## config.mk

```make
export PLATFORM = asap7
export DESIGN_NAME = div_sequential
export DESIGN_NICKNAME = d
export VERILOG_FILES = /design/src/rtl/div_sequential.sv
export SDC_FILE = /design/constraint.sdc
export NUM_CORES = 1
export LEC_CHECK = 0
export BUFFER_PORTS_ARGS = -buffer_cell BUFx2_ASAP7_75t_R
export CORE_MARGIN = 1
export CORE_UTILIZATION = 35
export CORNER = TC
export DETAILED_ROUTE_END_ITERATION = 12
export HOLD_SLACK_MARGIN = 10.0
export PLACE_DENSITY = 0.62
export SYNTH_ARGS = -nofsm -noshare
export SYNTH_HDL_FRONTEND = slang
export SYNTH_SLANG_ARGS = --single-unit
```

## constraint.sdc

```tcl
# times in ps, capacitances in fF
create_clock -name clock -period 520 [get_ports clock]
set_input_delay 78 -clock clock [delete_from_list [all_inputs] [get_ports clock]]
set_output_delay 78 -clock clock [all_outputs]
set_load 2 [all_outputs]
```

## src/rtl/div_sequential.sv

```systemverilog
// div_sequential: multi-cycle signed divider for the execute stage.
// Restoring shift-subtract on operand magnitudes, then a sign-fix step.
// Truncating semantics: quotient rounds toward zero, remainder takes the
// sign of the dividend. Divide-by-zero and INT_MIN/-1 skip the iterations
// and report an exception one cycle after start.
module div_sequential #(
    parameter int WIDTH = 32
) (
    input  logic             clock,
    input  logic             reset,
    input  logic             ctrl_DIV,
    input  logic [WIDTH-1:0] data_operandA,
    input  logic [WIDTH-1:0] data_operandB,
    output logic [WIDTH-1:0] data_result,
    output logic [WIDTH-1:0] data_remainder,
    output logic             data_exception,
    output logic             data_resultRDY,
    output logic             busy
);

    localparam int CNT_W = $clog2(WIDTH + 1);

    typedef enum logic [1:0] {
        IDLE = 2'd0,
        RUN  = 2'd1,
        FIX  = 2'd2
    } state_t;

    state_t state_reg, state_next;

    // Working registers of the iteration
    logic [WIDTH-1:0] quo_reg;      // holds |A| at start, quotient bits shift in at the LSB
    logic [WIDTH-1:0] rem_reg;      // partial remainder, always < |B|
    logic [WIDTH-1:0] b_mag_reg;    // |B|
    logic [CNT_W-1:0] count_reg;
    logic             sign_a_reg;   // remainder sign
    logic             quo_neg_reg;  // quotient sign
    logic             exc_reg;      // exception path selected at start

    // Operand decode at the start edge
    logic [WIDTH:0]   a_ext;
    logic [WIDTH:0]   b_ext;
    logic [WIDTH-1:0] a_mag;
    logic [WIDTH-1:0] b_mag;
    logic             div_zero;
    logic             div_ovf;
    logic             exc_start;

    // Magnitudes are formed from sign-extended WIDTH+1 bit values so that
    // |INT_MIN| = 2^(WIDTH-1) is exact; it still fits an unsigned WIDTH-bit word.
    assign a_ext     = {data_operandA[WIDTH-1], data_operandA};
    assign b_ext     = {data_operandB[WIDTH-1], data_operandB};
    assign a_mag     = WIDTH'(a_ext[WIDTH] ? ((WIDTH+1)'(0) - a_ext) : a_ext);
    assign b_mag     = WIDTH'(b_ext[WIDTH] ? ((WIDTH+1)'(0) - b_ext) : b_ext);
    assign div_zero  = (data_operandB == '0);
    assign div_ovf   = (data_operandA == {1'b1, {(WIDTH-1){1'b0}}}) && (data_operandB == '1);
    assign exc_start = div_zero | div_ovf;

    // One restoring step: shift in the next dividend bit, subtract if it fits
    logic [WIDTH:0]   rem_shift;
    logic             rem_ge;
    logic [WIDTH-1:0] rem_iter;
    logic [WIDTH-1:0] quo_iter;
    logic             last_iter;

    assign rem_shift = {rem_reg, quo_reg[WIDTH-1]};
    assign rem_ge    = (rem_shift >= {1'b0, b_mag_reg});
    assign rem_iter  = rem_ge ? WIDTH'(rem_shift - {1'b0, b_mag_reg}) : rem_shift[WIDTH-1:0];
    assign quo_iter  = {quo_reg[WIDTH-2:0], rem_ge};
    assign last_iter = (count_reg == CNT_W'(WIDTH - 1));

    // Sign fix applied on the FIX edge
    logic [WIDTH-1:0] quo_fix;
    logic [WIDTH-1:0] rem_fix;

    assign quo_fix = quo_neg_reg ? (WIDTH'(0) - quo_reg) : quo_reg;
    assign rem_fix = sign_a_reg  ? (WIDTH'(0) - rem_reg) : rem_reg;

    assign busy = (state_reg != IDLE);

    // State register
    always_ff @(posedge clock or negedge reset) begin
        if (!reset) begin
            state_reg <= IDLE;
        end else begin
            state_reg <= state_next;
        end
    end

    // Next-state logic: start is only honoured in IDLE
    always_comb begin
        state_next = state_reg;
        case (state_reg)
            IDLE:    if (ctrl_DIV) state_next = exc_start ? FIX : RUN;
            RUN:     if (last_iter) state_next = FIX;
            FIX:     state_next = IDLE;
            default: state_next = IDLE;
        endcase
    end

    // Datapath: latch operands, iterate, then publish the signed result
    always_ff @(posedge clock or negedge reset) begin
        if (!reset) begin
            quo_reg        <= '0;
            rem_reg        <= '0;
            b_mag_reg      <= '0;
            count_reg      <= '0;
            sign_a_reg     <= 1'b0;
            quo_neg_reg    <= 1'b0;
            exc_reg        <= 1'b0;
            data_result    <= '0;
            data_remainder <= '0;
            data_exception <= 1'b0;
            data_resultRDY <= 1'b0;
        end else begin
            data_resultRDY <= 1'b0;
            case (state_reg)
                IDLE: begin
                    if (ctrl_DIV) begin
                        quo_reg     <= a_mag;
                        rem_reg     <= '0;
                        b_mag_reg   <= b_mag;
                        count_reg   <= '0;
                        sign_a_reg  <= data_operandA[WIDTH-1];
                        quo_neg_reg <= data_operandA[WIDTH-1] ^ data_operandB[WIDTH-1];
                        exc_reg     <= exc_start;
                    end
                end
                RUN: begin
                    rem_reg   <= rem_iter;
                    quo_reg   <= quo_iter;
                    count_reg <= count_reg + CNT_W'(1);
                end
                FIX: begin
                    data_resultRDY <= 1'b1;
                    if (exc_reg) begin
                        data_result    <= '0;
                        data_remainder <= '0;
                        data_exception <= 1'b1;
                    end else begin
                        data_result    <= quo_fix;
                        data_remainder <= rem_fix;
                        data_exception <= 1'b0;
                    end
                end
                default: ;
            endcase
        end
    end

endmodule

```

* Word-level counts from Yosys, hierarchy flattened
Index checks and enable logic that the tools add are counted.
** Operators by class
- $add $sub $neg :: 6
- Magnitude comparators :: 1
- Equality and inequality tests :: 7
- Muxes and demuxes :: 19
- Bitwise gates (word level) :: 2
- Reduce and logical (&&, ||, !) cells :: 8
** Operators with widths (number)
- two-way mux 32 bit :: 9
- one-hot mux 32 bit (2 select lines) :: 2
- subtractor 1 x 32 -> 32 bit (first input constant) :: 4
- == test 32 bit (second input constant) :: 2
- greater-or-equal comparator 33 x 32 -> 1 bit :: 1
- logical NOT 32 bit :: 1
- subtractor 32 bit :: 1
- one-hot mux 6 bit (2 select lines) :: 1
- adder 6 x 1 -> 6 bit (second input constant) :: 1
- == test 6 x 5 -> 1 bit (second input constant) :: 1
- two-way mux 2 bit :: 3
- two-way mux 6 bit :: 1
- AND reduction 2 bit :: 3
- != test 2 bit (second input constant) :: 2
- one-hot mux 2 bit (2 select lines) :: 1
- nonzero test 2 bit :: 2
- == test 2 x 1 -> 1 bit (second input constant) :: 1
- == test 2 bit (second input constant) :: 1
- logical NOT 2 bit :: 1
- two-way mux 1 bit :: 2
- logical AND 1 bit :: 1
- OR 1 bit :: 1
- bitwise XOR 1 bit :: 1
** Storage, ports and cells
- Flip-flop bits (word level) :: 173
- Input port bits :: 67
- Output and inout bits :: 67

* Logic depth before layout (Yosys ltp)
Gate-level depths: netlist (run 1).
- Word-level depth :: 6
- Depth in mapped cells :: 13

* Worst setup path after synthesis (run 1)
OpenSTA, ideal clock, no wires.
- Path kind :: input-to-reg
- Start :: input port data_operandB[4]
- End :: register b_mag_reg[26]
- Arrival time :: 516.8 ps
- Data required time :: 511.6 ps
- Slack :: -5.2 ps
- Cell stages on the path :: 10
- Buffers on the path :: 0
- Cell sequence :: OR5x1 > OR5x1 > OR5x1 > OR3x1 > OR4x1 > OR4x1 > OR3x1 > NAND2x1 > XNOR2x2 > OA21x2
** Between the ends
- Word-level cells in the longest chain between the ends :: 2
** Ends and longest elaborated chain
- start, declared :: RTL line 13 : input logic [WIDTH-1:0] data_operandB,
- subtractor 1 x 32 -> 32 bit :: RTL line 54 : assign b_mag = WIDTH'(b_ext[WIDTH] ? ((WIDTH+1)'(0) - b_ext) : b_ext);
- two-way mux 32 bit :: RTL line 54
- end signal, assigned :: RTL line 122 : b_mag_reg <= b_mag;
- end, declared :: RTL line 34 : logic [WIDTH-1:0] b_mag_reg;
Every way passes these cells.
A chain may end at the register's enable or synchronous reset.

* Worst setup path after layout (run 1)
- Start :: register quo_reg[4]
- End :: register data_result[31]
** Between the ends
- Word-level cells in the longest chain between the ends :: 3
** Ends and longest elaborated chain
- start, declared :: RTL line 32 : logic [WIDTH-1:0] quo_reg;
- start signal, assigned :: RTL line 120 : quo_reg <= a_mag;
- start signal, assigned :: RTL line 131 : quo_reg <= quo_iter;
- subtractor 1 x 32 -> 32 bit :: RTL line 76 : assign quo_fix = quo_neg_reg ? (WIDTH'(0) - quo_reg) : quo_reg;
- two-way mux 32 bit :: RTL line 76
- two-way mux 32 bit :: RTL line 136 : if (exc_reg) begin
- end signal, assigned :: RTL line 141 : data_result <= quo_fix;
- end, declared :: RTL line 14 : output logic [WIDTH-1:0] data_result,
Every way passes these cells.

==> results of run 1 <==
-- metal layers --
metal  GRT usage (%)  part of all wire (%)  up-vias
M5             1.894                   2.2        2
M7                 0                     0        -
M3             15.95                    46      777
M2             22.68                    44     8168
M4             1.655                   8.0      113
M1                 -                     -     5304
M6                 0                     0        0
-- logic make-up after synthesis --
family                   after synthesis  synth area share (%)
XOR/XNOR                             153                 12.91
flip-flops                           173                 34.51
buffers and inverters                242                 7.120
AO/OA/AOI/OAI                        432                 26.39
adder cells (fa/ha/maj)               16                 1.143
AND/OR/NAND/NOR                      373                 17.89
other                                  1               0.02302
-- per-stage QoR --
step                total power, µW  instance area (µm²)  hold slack, ps  utilization [%]
floorplan                      2448                197.5           55.01                -
global placement               2731                209.3           57.12            38.73
detailed placement             2749                209.3           57.46            38.73
CTS                            3175                216.9           23.95            40.13
global route                   3294                216.9           15.63            40.13
finish                         3171                216.9           15.80            40.13
-- how the worst min path moves through the flow --
stage / from / end / cells past startpoint
global placement: data_remainder[24]$_DFFE_PN0P_ / data_remainder[24]$_DFFE_PN0P_ / 1
floorplan: data_remainder[16]$_DFFE_PN0P_ / data_remainder[16]$_DFFE_PN0P_ / 1
finish: reset / data_result[14]$_DFFE_PN0P_ / 2
CTS: data_operandB[23] / b_mag_reg[23]$_DFFE_PN0P_ / 3
global route: reset / data_result[15]$_DFFE_PN0P_ / 2
detailed placement: data_remainder[19]$_DFFE_PN0P_ / data_remainder[19]$_DFFE_PN0P_ / 1
-- power by group through the flow --
| stage | clock network, µW | registers [µW] | logic [µW] |
|---|---|---|---|
| 2_1_floorplan | 0 | 783 | 1670 |
| 3_3_place_gp | 0 | 877 | 1850 |
| 3_5_place_dp | 0 | 880 | 1870 |
| 4_1_cts | 430 | 871 | 1870 |
| 5_1_grt | 443 | 890 | 1960 |
| 6_report | 425 | 873 | 1870 |
-- layout by cell type, fill, tap and decap left out, types with 18 or more instances in the layout --
cell / instances
INVx1: 141
AND4x1: 30
OR3x1: 74
XOR2x2: 30
OA21x2: 66
TIEHIx1: 173
DFFASRHQNx1: 173
OA211x2: 21
AOI21x1: 18
BUFx2: 134
AO22x1: 41
BUFx3: 46
OR2x2: 25
AO32x1: 56
XNOR2x2: 123
AO21x1: 87
AND2x2: 80
OAI21x1: 76
AND3x1: 53
AO221x1: 34
NAND2x1: 63
-- cells in the mapped netlist, types with 2 or more instances --
library cell | n | area, µm²
AO21x1 | 87 | 7.611
OR4x1 | 9 | 0.9185
NOR2x1 | 16 | 1.400
AO221x1 | 34 | 4.957
INVx1 | 141 | 6.167
AND4x1 | 30 | 3.062
OA211x2 | 21 | 2.449
OR3x1 | 74 | 6.474
OA222x2 | 2 | 0.3499
AO32x1 | 56 | 6.532
DFFASRHQNx1 | 173 | 65.58
OR5x1 | 9 | 1.050
OAI22x1 | 14 | 2.041
AND5x1 | 11 | 1.283
NAND3x1 | 3 | 0.4811
AOI211x1 | 8 | 1.400
OA22x2 | 3 | 0.4374
AND2x2 | 80 | 6.998
AOI21x1 | 18 | 2.100
AO31x2 | 3 | 0.6998
XOR2x2 | 30 | 4.811
AND3x1 | 53 | 4.636
AO22x1 | 41 | 5.380
OR2x2 | 25 | 2.187
MAJx2 | 15 | 1.968
NAND2x1 | 63 | 5.511
XNOR2x2 | 123 | 19.73
BUFx2 | 101 | 7.363
OA21x2 | 66 | 6.736
OAI21x1 | 76 | 8.865
-- area by class of cell --
| class | instances | area, µm² | area share (%) |
|---|---|---|---|
| Clock buffer | 19 | 5.584 | 2.575 |
| Clock inverter | 13 | 1.925 | 0.8873 |
| Inverter | 141 | 6.167 | 2.844 |
| Multi-Input combinational cell | 974 | 110.9 | 51.12 |
| Sequential cell | 173 | 65.58 | 30.24 |
| Tap cell | 172 | 5.016 | 2.312 |
| Tie cell | 173 | 7.567 | 3.489 |
| Timing Repair Buffer | 182 | 14.19 | 6.541 |
-- timing repair --
action                                  4_1_cts  5_1_grt
endpoints found under the setup margin        0        0
endpoints found under the hold margin         3        0
hold buffers                                  1        0
==> metrics.log, run 1 <==
[metrics] outcome: completed
[metrics] period utilisation layout: between 90% and 100%
[metrics] stages on the worst setup path: 10
[metrics] iteration-0 DRC count of the detailed router: around 370
[metrics] Post CTS Setup Buffer Count: 0
[metrics] fraction of synthesis flops using an asynchronous set or reset pin: 100.0%
[metrics] Starting Density: a little over a third
[metrics] Tightest Hold Check Type: in2async
[metrics] Routed Wire Length: 4587 µm
[metrics] Final Wtd Congestion: around 0.58
[metrics] reg2reg end: data_result[31]$_DFFE_PN0P_
[metrics] number of sinks on the clock net: approximately 170
[metrics] first-pass GRT wire length: roughly 7000 µm
[metrics] number of buffers between clock root and the deepest sink: 2
[metrics] internal cell power: ~1900 µW
[metrics] worst reg2reg startpoint: quo_reg[4]$_DFFE_PN0P_
[metrics] number of placed I/O pins: between 100 and 150
[metrics] die outline width: roughly 25 µm
[metrics] Worst Path Buf+Inv: 0
[metrics] proportion of layout cells with a drive suffix above 1: 34.87%
[metrics] pin count of the biggest net entering global routing: 88
[metrics] remaining max-slew budget at the tightest pin: 36.21%
[metrics] time the final worst path needs with I/O delays and setup: between 400 and 500 ps
[metrics] most numerous cell on the critical path: AND5x1
[metrics] detailed-route wire length per cell: around 2.5 µm
[metrics] final sum of negative setup slack: 0 ps
[metrics] clock skew: approximately 9.6 ps
[metrics] Clk Latency, worst-skew pair: around 83 ps
[metrics] slack of the critical path: between 30 and 40 ps
[metrics] cell area after technology mapping: 190.0 µm²
[metrics] part of the power in combinational logic: approximately three fifths
[metrics] number of H-tree branching levels: 4
[metrics] count of nets after finishing: roughly 1,700
[metrics] switching share of power: 41.57%
[metrics] number of CTS-inserted buffers: 17
[metrics] Placement Setup Slack: 16.08 ps
[metrics] number of instances in the placed design: about 1,800
[metrics] clock tree from TritonCTS: built
[metrics] worst IR drop on VDD: 3.805 mV
[metrics] setup violation total in the final timing report: 0
[metrics] launch point of the critical path: quo_reg[4]$_DFFE_PN0P_
[metrics] buffer type at the clock tree root: BUFx8
[metrics] dominant register cell in the synthesized netlist: DFFASRHQNx1
[metrics] net switching power: between 1000 and 1500 µW
[metrics] Layout Cells excl Fill: roughly 1,800
[metrics] via count of the first global-routing pass: about 13,000
[metrics] CP Data Arrival Time: approximately 560 ps
[metrics] Pins Over Slew Limit: 0
[metrics] number of antenna diodes: 0
[metrics] final number of hold-violating endpoints: 0
[metrics] cell count after synthesis: between 1,000 and 1,500
[metrics] placeable core region: approximately 540 µm²
[metrics] Leakage Power: 0.1492 µW
[metrics] global routing usage summed across all routing layers: 8.607%
[metrics] post-detailed-route via-to-cell ratio: roughly 7.8
[metrics] M3 WL post-DR: about 2100 µm
[metrics] die height: between 20 and 30 µm
[metrics] clock share of power: a little over an eighth
[metrics] startpoint kind of the worst setup timing path: flop
[metrics] number of core rows: 86
[metrics] transition time at the pin with the least slew margin: slightly above 200 ps
[metrics] required time at the endpoint of the critical path: 592 ps
[metrics] Sequential Power Share: 27.5%
[metrics] Remaining DRCs: 0
[metrics] Top Family by Delay on Critical Path: simple AND/OR/NAND/NOR gates
[metrics] amount of wire on M4 after detailed routing: 366 µm
[metrics] critical path peak fanout: 6
[metrics] area delta synth->final: 14.14%
[metrics] proportion of synthesized chip area in sequential cells: roughly 35%
[metrics] unrepaired setup endpoints after global routing: false
[metrics] number of max-capacitance violations reported: 0
[metrics] TritonRoute pass-1 iters: 4
[metrics] Filler Cells Inserted: ~2,600
[metrics] Setup CP Type: reg2reg
[metrics] synthesized area per cell: roughly 0.14 µm²
[metrics] remaining antenna violation count after routing: 0
[metrics] crit-path max cell delay: between 60 and 70 ps
[metrics] power per cell area: 14,620 nW/µm²
[metrics] number of cells upsized or downsized after cts: 0
[metrics] detailed-route via count: ~14,000
[metrics] Clk pin slew, worst setup/hold paths: 14 ps
[metrics] length of routed wiring on M2: between 2000 and 2500 µm
[metrics] type of destination of the critical path: flop
[metrics] number of input and output port buffers inserted: ~130
[metrics] slowest cell on the critical path: AND5x1
[metrics] endpoint of the worst setup timing path: data_result[31]$_DFFE_PN0P_
[metrics] Max Clock Freq: roughly 2000 MHz
[metrics] Synth Register Bits: ~170
[metrics] detailed placement HPWL: about 3500 µm
[metrics] Die ar.: roughly 640 µm²
[metrics] cell chain of the critical path: AND5x1 -> AND5x1 -> AND5x1 -> AND5x1 -> AND3x1 -> AND3x1 -> OR2x2 -> AND4x1 -> XNOR2x2 -> AO22x1
[metrics] Reg2Reg Setup Slack: 32 ps
[metrics] Yosys warning total: 1
[metrics] leftover overflow at the end of global routing: 0
[metrics] distinct cell type count after synthesis: 35
[metrics] path depth of the worst reg2reg path: 10
Note: power is estimated with default switching activity, not from simulation.
==> run 2: changes to the inputs <==
--- a/config.mk
+++ b/config.mk
@@ -5,13 +5,14 @@
 export SDC_FILE = /design/constraint.sdc
 export NUM_CORES = 1
 export LEC_CHECK = 0
+export ABC_CLOCK_PERIOD_IN_PS = 590
 export BUFFER_PORTS_ARGS = -buffer_cell BUFx2_ASAP7_75t_R
 export CORE_MARGIN = 1
 export CORE_UTILIZATION = 35
 export CORNER = TC
 export DETAILED_ROUTE_END_ITERATION = 12
 export HOLD_SLACK_MARGIN = 10.0
-export PLACE_DENSITY = 0.62
+export PLACE_DENSITY = 0.6
 export SYNTH_ARGS = -nofsm -noshare
 export SYNTH_HDL_FRONTEND = slang
 export SYNTH_SLANG_ARGS = --single-unit
==> constraint.sdc (replaced) <==
# times in ps, capacitances in fF
create_clock -name clock -period 590 [get_ports clock]
set_input_delay 88.5 -clock clock [delete_from_list [all_inputs] [get_ports clock]]
set_output_delay 88.5 -clock clock [all_outputs]
set_load 2 [all_outputs]
==> run 2 against run 1 <==
Clock power fell by 9.6%; setup slack improved by 27 ps; register-to-register slack improved by 27 ps; sequential cell count did not move; global-route usage fell by 0.19 points.
==> metrics.log, run 2 (same netlist as run 1, synthesis figures left out) <==
[metrics] remaining max-slew budget at the tightest pin: 34.51% (was 36.21%)
[metrics] number of cells upsized or downsized after cts: 0 (unchanged)
[metrics] crit-path max cell delay: 84 ps (was 63 ps)
[metrics] type of destination of the critical path: flop (unchanged)
[metrics] transition time at the pin with the least slew margin: 209.6 ps (was 204.1 ps)
[metrics] net switching power: 1136 µW (was 1318 µW)
[metrics] CP Data Arrival Time: 603 ps (was 561 ps)
[metrics] die height: 25.30 µm (unchanged)
[metrics] clock skew: 8.510 ps (was 9.603 ps)
[metrics] cell chain of the critical path: AND5x1 -> AND5x1 -> AND5x1 -> AND5x1 -> AND3x1 -> AND3x1 -> OR2x2 -> AND4x1 -> XNOR2x2 -> AO22x1 (unchanged)
[metrics] detailed placement HPWL: 3445 µm (was 3533 µm)
[metrics] placeable core region: 540.4 µm² (unchanged)
[metrics] Post CTS Setup Buffer Count: 0 (unchanged)
[metrics] Placement Setup Slack: 29.32 ps (was 16.08 ps)
[metrics] Filler Cells Inserted: 2,702 (was 2,641)
[metrics] period utilisation layout: 90.12% (was 93.94%)
[metrics] worst IR drop on VDD: 3.962 mV (was 3.805 mV)
[metrics] detailed-route via count: 14,110 (was 14,360)
[metrics] Routed Wire Length: 4480 µm (was 4587 µm)
[metrics] post-detailed-route via-to-cell ratio: 7.759 (was 7.777)
[metrics] part of the power in combinational logic: 57.3% (was 59.1%)
[metrics] number of max-capacitance violations reported: 0 (unchanged)
[metrics] slowest cell on the critical path: DFFASRHQNx1 (was AND5x1)
[metrics] area delta synth->final: 12.68% (was 14.14%)
[metrics] most numerous cell on the critical path: AND5x1 (unchanged)
[metrics] internal cell power: 1635 µW (was 1853 µW)
[metrics] setup violation total in the final timing report: 0 (unchanged)
[metrics] pin count of the biggest net entering global routing: 75 (was 88)
[metrics] via count of the first global-routing pass: 12,450 (was 12,770)
[metrics] Starting Density: 35.16% (unchanged)
[metrics] sum of internal, switching and leakage power: 2771 µW (was 3171 µW)
[metrics] outcome: completed (unchanged)
[metrics] global routing usage summed across all routing layers: 8.420% (was 8.607%)
[metrics] number of CTS-inserted buffers: 17 (unchanged)
[metrics] final sum of negative setup slack: 0 ps (unchanged)
[metrics] clock share of power: 13.8% (was 13.4%)
[metrics] Tightest Hold Check Type: in2async (unchanged)
[metrics] startpoint kind of the worst setup timing path: flop (unchanged)
[metrics] proportion of layout cells with a drive suffix above 1: 33.72% (was 34.87%)
[metrics] Sequential Power Share: 28.9% (was 27.5%)
[metrics] iteration-0 DRC count of the detailed router: 341 (was 365)
[metrics] Remaining DRCs: 0 (unchanged)
[metrics] commonest non-fill, non-tap cells in the layout: DFFASRHQNx1 (173), TIEHIx1 (173), INVx1 (141), BUFx2 (135), XNOR2x2 (123) (was DFFASRHQNx1 (173), TIEHIx1 (173), INVx1 (141), BUFx2 (134), XNOR2x2 (123))
[metrics] number of placed I/O pins: 134 (unchanged)
[metrics] leftover overflow at the end of global routing: 0 (unchanged)
[metrics] unrepaired setup endpoints after global routing: false (unchanged)
[metrics] Post-Layout Inst Area: 214.1 µm² (was 216.9 µm²)
[metrics] required time at the endpoint of the critical path: 662 ps (was 592 ps)
[metrics] final number of hold-violating endpoints: 0 (unchanged)
[metrics] Pins Over Slew Limit: 0 (unchanged)
[metrics] time the final worst path needs with I/O delays and setup: 531.7 ps (was 488.5 ps)
[metrics] Clk pin slew, worst setup/hold paths: 14 ps (about the same)
[metrics] number of input and output port buffers inserted: 133 (unchanged)
[metrics] count of nets after finishing: 1,702 (was 1,730)
[metrics] buffer type at the clock tree root: BUFx8 (unchanged)
[metrics] Clk Latency, worst-skew pair: 82 ps (was 83 ps)
[metrics] die outline width: 25.30 µm (unchanged)
[metrics] switching share of power: 40.99% (was 41.57%)
[metrics] clock tree from TritonCTS: built (unchanged)
[metrics] power per cell area: 12,940 nW/µm² (was 14,620 nW/µm²)
[metrics] Die ar.: 640.1 µm² (unchanged)
[metrics] Post-CTS Hold Fix Bufs: 0 (was 1)
[metrics] placed cell areas: 207.0 µm² (was 209.3 µm²)
[metrics] number of core rows: 86 (unchanged)
[metrics] detailed-route wire length per cell: 2.464 µm (was 2.483 µm)
[metrics] first-pass GRT wire length: 6919 µm (was 7033 µm)
[metrics] number of sinks on the clock net: 173 (unchanged)
[metrics] number of buffers between clock root and the deepest sink: 2 (unchanged)
[metrics] TritonRoute pass-1 iters: 5 (was 4)
[metrics] number of H-tree branching levels: 4 (unchanged)
[metrics] Max Clock Freq: 1881 MHz (was 2047 MHz)
[metrics] critical path peak fanout: 7 (was 6)
[metrics] Final Wtd Congestion: 0.5964 (was 0.5849)
[metrics] number of antenna diodes: 0 (unchanged)
[metrics] Leakage Power: 0.1461 µW (was 0.1492 µW)
[metrics] remaining antenna violation count after routing: 0 (unchanged)
[metrics] Setup CP Type: reg2reg (unchanged)
[metrics] slack of the critical path: 58.29 ps (was 31.54 ps)
[metrics] share of the core filled with cells: 39.62% (was 40.13%)
==> run 2: path summary, 6_finish.rpt <==
| kind | from | to | slack, ps | depth (start not counted) |
|---|---|---|---|---|
| worst max-delay path | quo_reg[1]$_DFFE_PN0P_ | data_result[31]$_DFFE_PN0P_ | 58 | 10 |
| worst min-delay path | reset | data_result[14]$_DFFE_PN0P_ | 13 | 1 |
| worst max register to register | quo_reg[1]$_DFFE_PN0P_ | data_result[31]$_DFFE_PN0P_ | 58 | 10 |
| worst min register to register | data_remainder[16]$_DFFE_PN0P_ | data_remainder[16]$_DFFE_PN0P_ | 56 | 1 |
| max in group asynchronous | reset | data_result[6]$_DFFE_PN0P_ | 422 | 2 |
| min in group clock | data_operandB[23] | b_mag_reg[23]$_DFFE_PN0P_ | 40 | 3 |
==> run 2: critical path, delay by kind of cell, from the launching register on <==
family	cells	cell delay, ps
XOR/XNOR	1	35
AO/OA/AOI/OAI	1	25
AND/OR/NAND/NOR	8	376
flip-flops	1	84
==> run 2: per-layer routing <==
metal	vias up	global-route usage, %	wire length (µm)
M3	708	15.61	2043
M4	86	1.757	352
M7	-	0	0
M5	0	1.856	94
M2	8064	22.05	1989
M6	0	0	0
M1	5247	-	-
==> run 2: final cells by class <==
cell class	count	area (µm²)	area share, %
inverter	141	6.167	2.880
sequential	173	65.58	30.63
multi-input combinational	974	110.9	51.78
timing repair buffer	154	11.81	5.516
clock buffer	25	6.517	3.044
tie	173	7.567	3.534
clock inverter	6	0.5832	0.2724
tap	172	5.016	2.343
==> run 2: power groups by stage <==
stage	Clock (µW)	Combinational, µW	Sequential, µW
after global routing	401	1670	816
after global placement	0	1580	803
final	384	1590	800
after detailed placement	0	1590	806
after floorplan	0	1470	690
after CTS	390	1590	799
==> run 2: per-stage QoR <==
step,instances,hold WS [ps]
6_report,1818,12.60
5_1_grt,1818,11.21
4_1_cts,1818,13.18
3_5_place_dp,1787,57.43
3_3_place_gp,1787,57.45
2_1_floorplan,1562,55.01
==> run 3: changes to the inputs <==
--- a/config.mk
+++ b/config.mk
@@ -7,12 +7,14 @@
 export LEC_CHECK = 0
 export ABC_CLOCK_PERIOD_IN_PS = 590
 export BUFFER_PORTS_ARGS = -buffer_cell BUFx2_ASAP7_75t_R
+export CELL_PAD_IN_SITES_DETAIL_PLACEMENT = 0
+export CELL_PAD_IN_SITES_GLOBAL_PLACEMENT = 1
 export CORE_MARGIN = 1
 export CORE_UTILIZATION = 35
 export CORNER = TC
 export DETAILED_ROUTE_END_ITERATION = 12
 export HOLD_SLACK_MARGIN = 10.0
-export PLACE_DENSITY = 0.6
+export PLACE_DENSITY = 0.69
 export SYNTH_ARGS = -nofsm -noshare
 export SYNTH_HDL_FRONTEND = slang
 export SYNTH_SLANG_ARGS = --single-unit
==> run 3 against run 2 <==
Cell area about the same; sequential power barely moved; clock power is 2% lower; global-route usage grew 0.19 points; sequential share of layout area about the same; core utilization barely moved; setup slack got worse by 0.34 ps; die area unchanged; combinational power about the same; total power down 0.15%; sequential cell count stayed put; critical path type unchanged; largest power group unchanged; highest routed layer unchanged.
==> metrics.log, run 3 (same netlist as run 1, synthesis figures left out) <==
[metrics] Tightest Hold Check Type: in2async (unchanged)
[metrics] clock skew: 7.461 ps (was 8.510 ps)
[metrics] number of placed I/O pins: 134 (unchanged)
[metrics] number of cells upsized or downsized after cts: 0 (unchanged)
[metrics] leftover overflow at the end of global routing: 0 (unchanged)
[metrics] Clk Latency, worst-skew pair: 83 ps (was 82 ps)
[metrics] pin count of the biggest net entering global routing: 94 (was 75)
[metrics] Filler Cells Inserted: 2,754 (was 2,702)
[metrics] die outline width: 25.30 µm (unchanged)
[metrics] count of nets after finishing: 1,703 (was 1,702)
[metrics] startpoint kind of the worst setup timing path: flop (unchanged)
[metrics] Post-Layout Inst Area: 214.0 µm² (was 214.1 µm²)
[metrics] type of destination of the critical path: flop (unchanged)
[metrics] setup violation total in the final timing report: 0 (unchanged)
[metrics] outcome: completed (unchanged)
[metrics] unrepaired setup endpoints after global routing: false (unchanged)
[metrics] Clk pin slew, worst setup/hold paths: 15 ps (was 14 ps)
[metrics] detailed-route via count: 14,260 (was 14,110)
[metrics] reg2reg end: data_result[31]$_DFFE_PN0P_ (unchanged)
[metrics] remaining antenna violation count after routing: 0 (unchanged)
[metrics] proportion of layout cells with a drive suffix above 1: 33.80% (was 33.72%)
[metrics] global routing usage summed across all routing layers: 8.609% (was 8.420%)
[metrics] transition time at the pin with the least slew margin: 249.2 ps (was 209.6 ps)
[metrics] number of buffers between clock root and the deepest sink: 2 (unchanged)
[metrics] Routed Wire Length: 4606 µm (was 4480 µm)
[metrics] number of H-tree branching levels: 4 (unchanged)
[metrics] die height: 25.30 µm (unchanged)
[metrics] Post CTS Setup Buffer Count: 0 (unchanged)
[metrics] Max Clock Freq: 1880 MHz (was 1881 MHz)
[metrics] worst IR drop on VDD: 4.000 mV (was 3.962 mV)
[metrics] number of sinks on the clock net: 173 (unchanged)
[metrics] buffer type at the clock tree root: BUFx8 (unchanged)
[metrics] number of input and output port buffers inserted: 133 (unchanged)
[metrics] first-pass GRT wire length: 7028 µm (was 6919 µm)
[metrics] share of the core filled with cells: 39.61% (was 39.62%)
[metrics] final sum of negative setup slack: 0 ps (unchanged)
[metrics] Die ar.: 640.1 µm² (unchanged)
[metrics] Reg2Reg Setup Slack: 58 ps (about the same)
[metrics] number of antenna diodes: 0 (unchanged)
[metrics] number of core rows: 86 (unchanged)
[metrics] path depth of the worst reg2reg path: 10 (unchanged)
[metrics] power per cell area: 12,930 nW/µm² (was 12,940 nW/µm²)
[metrics] Pins Over Slew Limit: 0 (unchanged)
[metrics] Starting Density: 35.16% (unchanged)
[metrics] iteration-0 DRC count of the detailed router: 397 (was 341)
[metrics] period utilisation layout: 90.18% (was 90.12%)
[metrics] detailed-route wire length per cell: 2.531 µm (was 2.464 µm)
[metrics] post-detailed-route via-to-cell ratio: 7.834 (was 7.759)
[metrics] commonest non-fill, non-tap cells in the layout: DFFASRHQNx1 (173), TIEHIx1 (173), INVx1 (141), BUFx2 (135), XNOR2x2 (123) (unchanged)
[metrics] Post-CTS Hold Fix Bufs: 0 (unchanged)
[metrics] clock tree from TritonCTS: built (unchanged)
[metrics] critical path peak fanout: 7 (unchanged)
[metrics] Setup CP Type: reg2reg (unchanged)
[metrics] placed cell areas: 206.9 µm² (was 207.0 µm²)
[metrics] TritonRoute pass-1 iters: 4 (was 5)
[metrics] placeable core region: 540.4 µm² (unchanged)
[metrics] Remaining DRCs: 0 (unchanged)
[metrics] worst hold slack across all endpoints: 30.82 ps (was 12.60 ps)
[metrics] sum of internal, switching and leakage power: 2767 µW (was 2771 µW)
[metrics] area delta synth->final: 12.64% (was 12.68%)
[metrics] worst reg2reg startpoint: quo_reg[1]$_DFFE_PN0P_ (unchanged)
[metrics] number of max-capacitance violations reported: 0 (unchanged)
[metrics] remaining max-slew budget at the tightest pin: 22.14% (was 34.51%)
[metrics] required time at the endpoint of the critical path: 663 ps (was 662 ps)
[metrics] detailed placement HPWL: 3502 µm (was 3445 µm)
[metrics] CP Data Arrival Time: 605 ps (was 603 ps)
[metrics] time the final worst path needs with I/O delays and setup: 532.1 ps (was 531.7 ps)
[metrics] via count of the first global-routing pass: 12,450 (about the same)
[metrics] Final Wtd Congestion: 0.5920 (was 0.5964)
[metrics] Leakage Power: 0.1454 µW (was 0.1461 µW)
[metrics] final number of hold-violating endpoints: 0 (unchanged)
[metrics] number of CTS-inserted buffers: 17 (unchanged)
run 3: changes by cell type in the layout (fill, tap and decap cells not counted):
cell,previous run,this run
BUFx8,2,1
BUFx3,18,21
BUFx10,5,2
INVx3,0,2
CKINVDCx5p33,0,1
INVx4,2,3
INVx5,4,1
BUFx6f,2,1
INVx6,0,3
run 3: per-stage QoR:
step / setup WS, ps / instances
floorplan: 54.27 / 1562
detailed placement: 31.04 / 1788
global route: 40.87 / 1820
global placement: 30.88 / 1788
CTS: 61.37 / 1820
finish: 57.95 / 1820
run 3: critical path, cell delays in order (launching register included):
cell and delay (ps):
DFFASRHQNx1 82, AND5x1 63, AND5x1 53, AND5x1 54
AND5x1 62, AND3x1 45, AND3x1 38, OR2x2 29
AND4x1 33, XNOR2x2 35, AO22x1 25
run 3: final cells by class:
| type | instances | area, µm² | area share (%) |
|---|---|---|---|
| repair buffers | 155 | 11.72 | 5.477 |
| well taps | 172 | 5.016 | 2.343 |
| clock buffers | 22 | 5.934 | 2.772 |
| clock inverters | 10 | 1.181 | 0.5518 |
| tie cells | 173 | 7.567 | 3.535 |
| inverters | 141 | 6.167 | 2.881 |
| flip-flops and latches | 173 | 65.58 | 30.64 |
| multi-input cells | 974 | 110.9 | 51.80 |
run 3: how the worst max path moves through the flow:
stage	cells after the start	slack, ps	from	endpoint
after floorplan	10	54	data_operandB[4]	b_mag_reg[26]$_DFFE_PN0P_
after global placement	11	31	data_operandB[4]	b_mag_reg[26]$_DFFE_PN0P_
after detailed placement	11	31	data_operandB[0]	b_mag_reg[26]$_DFFE_PN0P_
after CTS	10	61	quo_reg[1]$_DFFE_PN0P_	data_result[31]$_DFFE_PN0P_
after global routing	10	41	quo_reg[1]$_DFFE_PN0P_	data_result[31]$_DFFE_PN0P_
final	10	58	quo_reg[1]$_DFFE_PN0P_	data_result[31]$_DFFE_PN0P_
run 3: report_power, final:
group	total (µW)	leakage [µW]	switching, µW	internal (µW)
Clock	376	0.0104	156	220
Sequential	797	0.0293	229	568
Combinational	1590	0.106	762	831
Total	2770	0.145	1150	1620
run 3: layer usage:
layer / up-vias / routed length (µm) / global-route usage [%]
M1: 5250 / - / -
M2: 8162 / 2045 / 22.63
M3: 761 / 2109 / 15.91
M4: 84 / 357 / 1.799
M5: 0 / 93 / 1.882
M6: 0 / 0 / 0
M7: - / 0 / 0
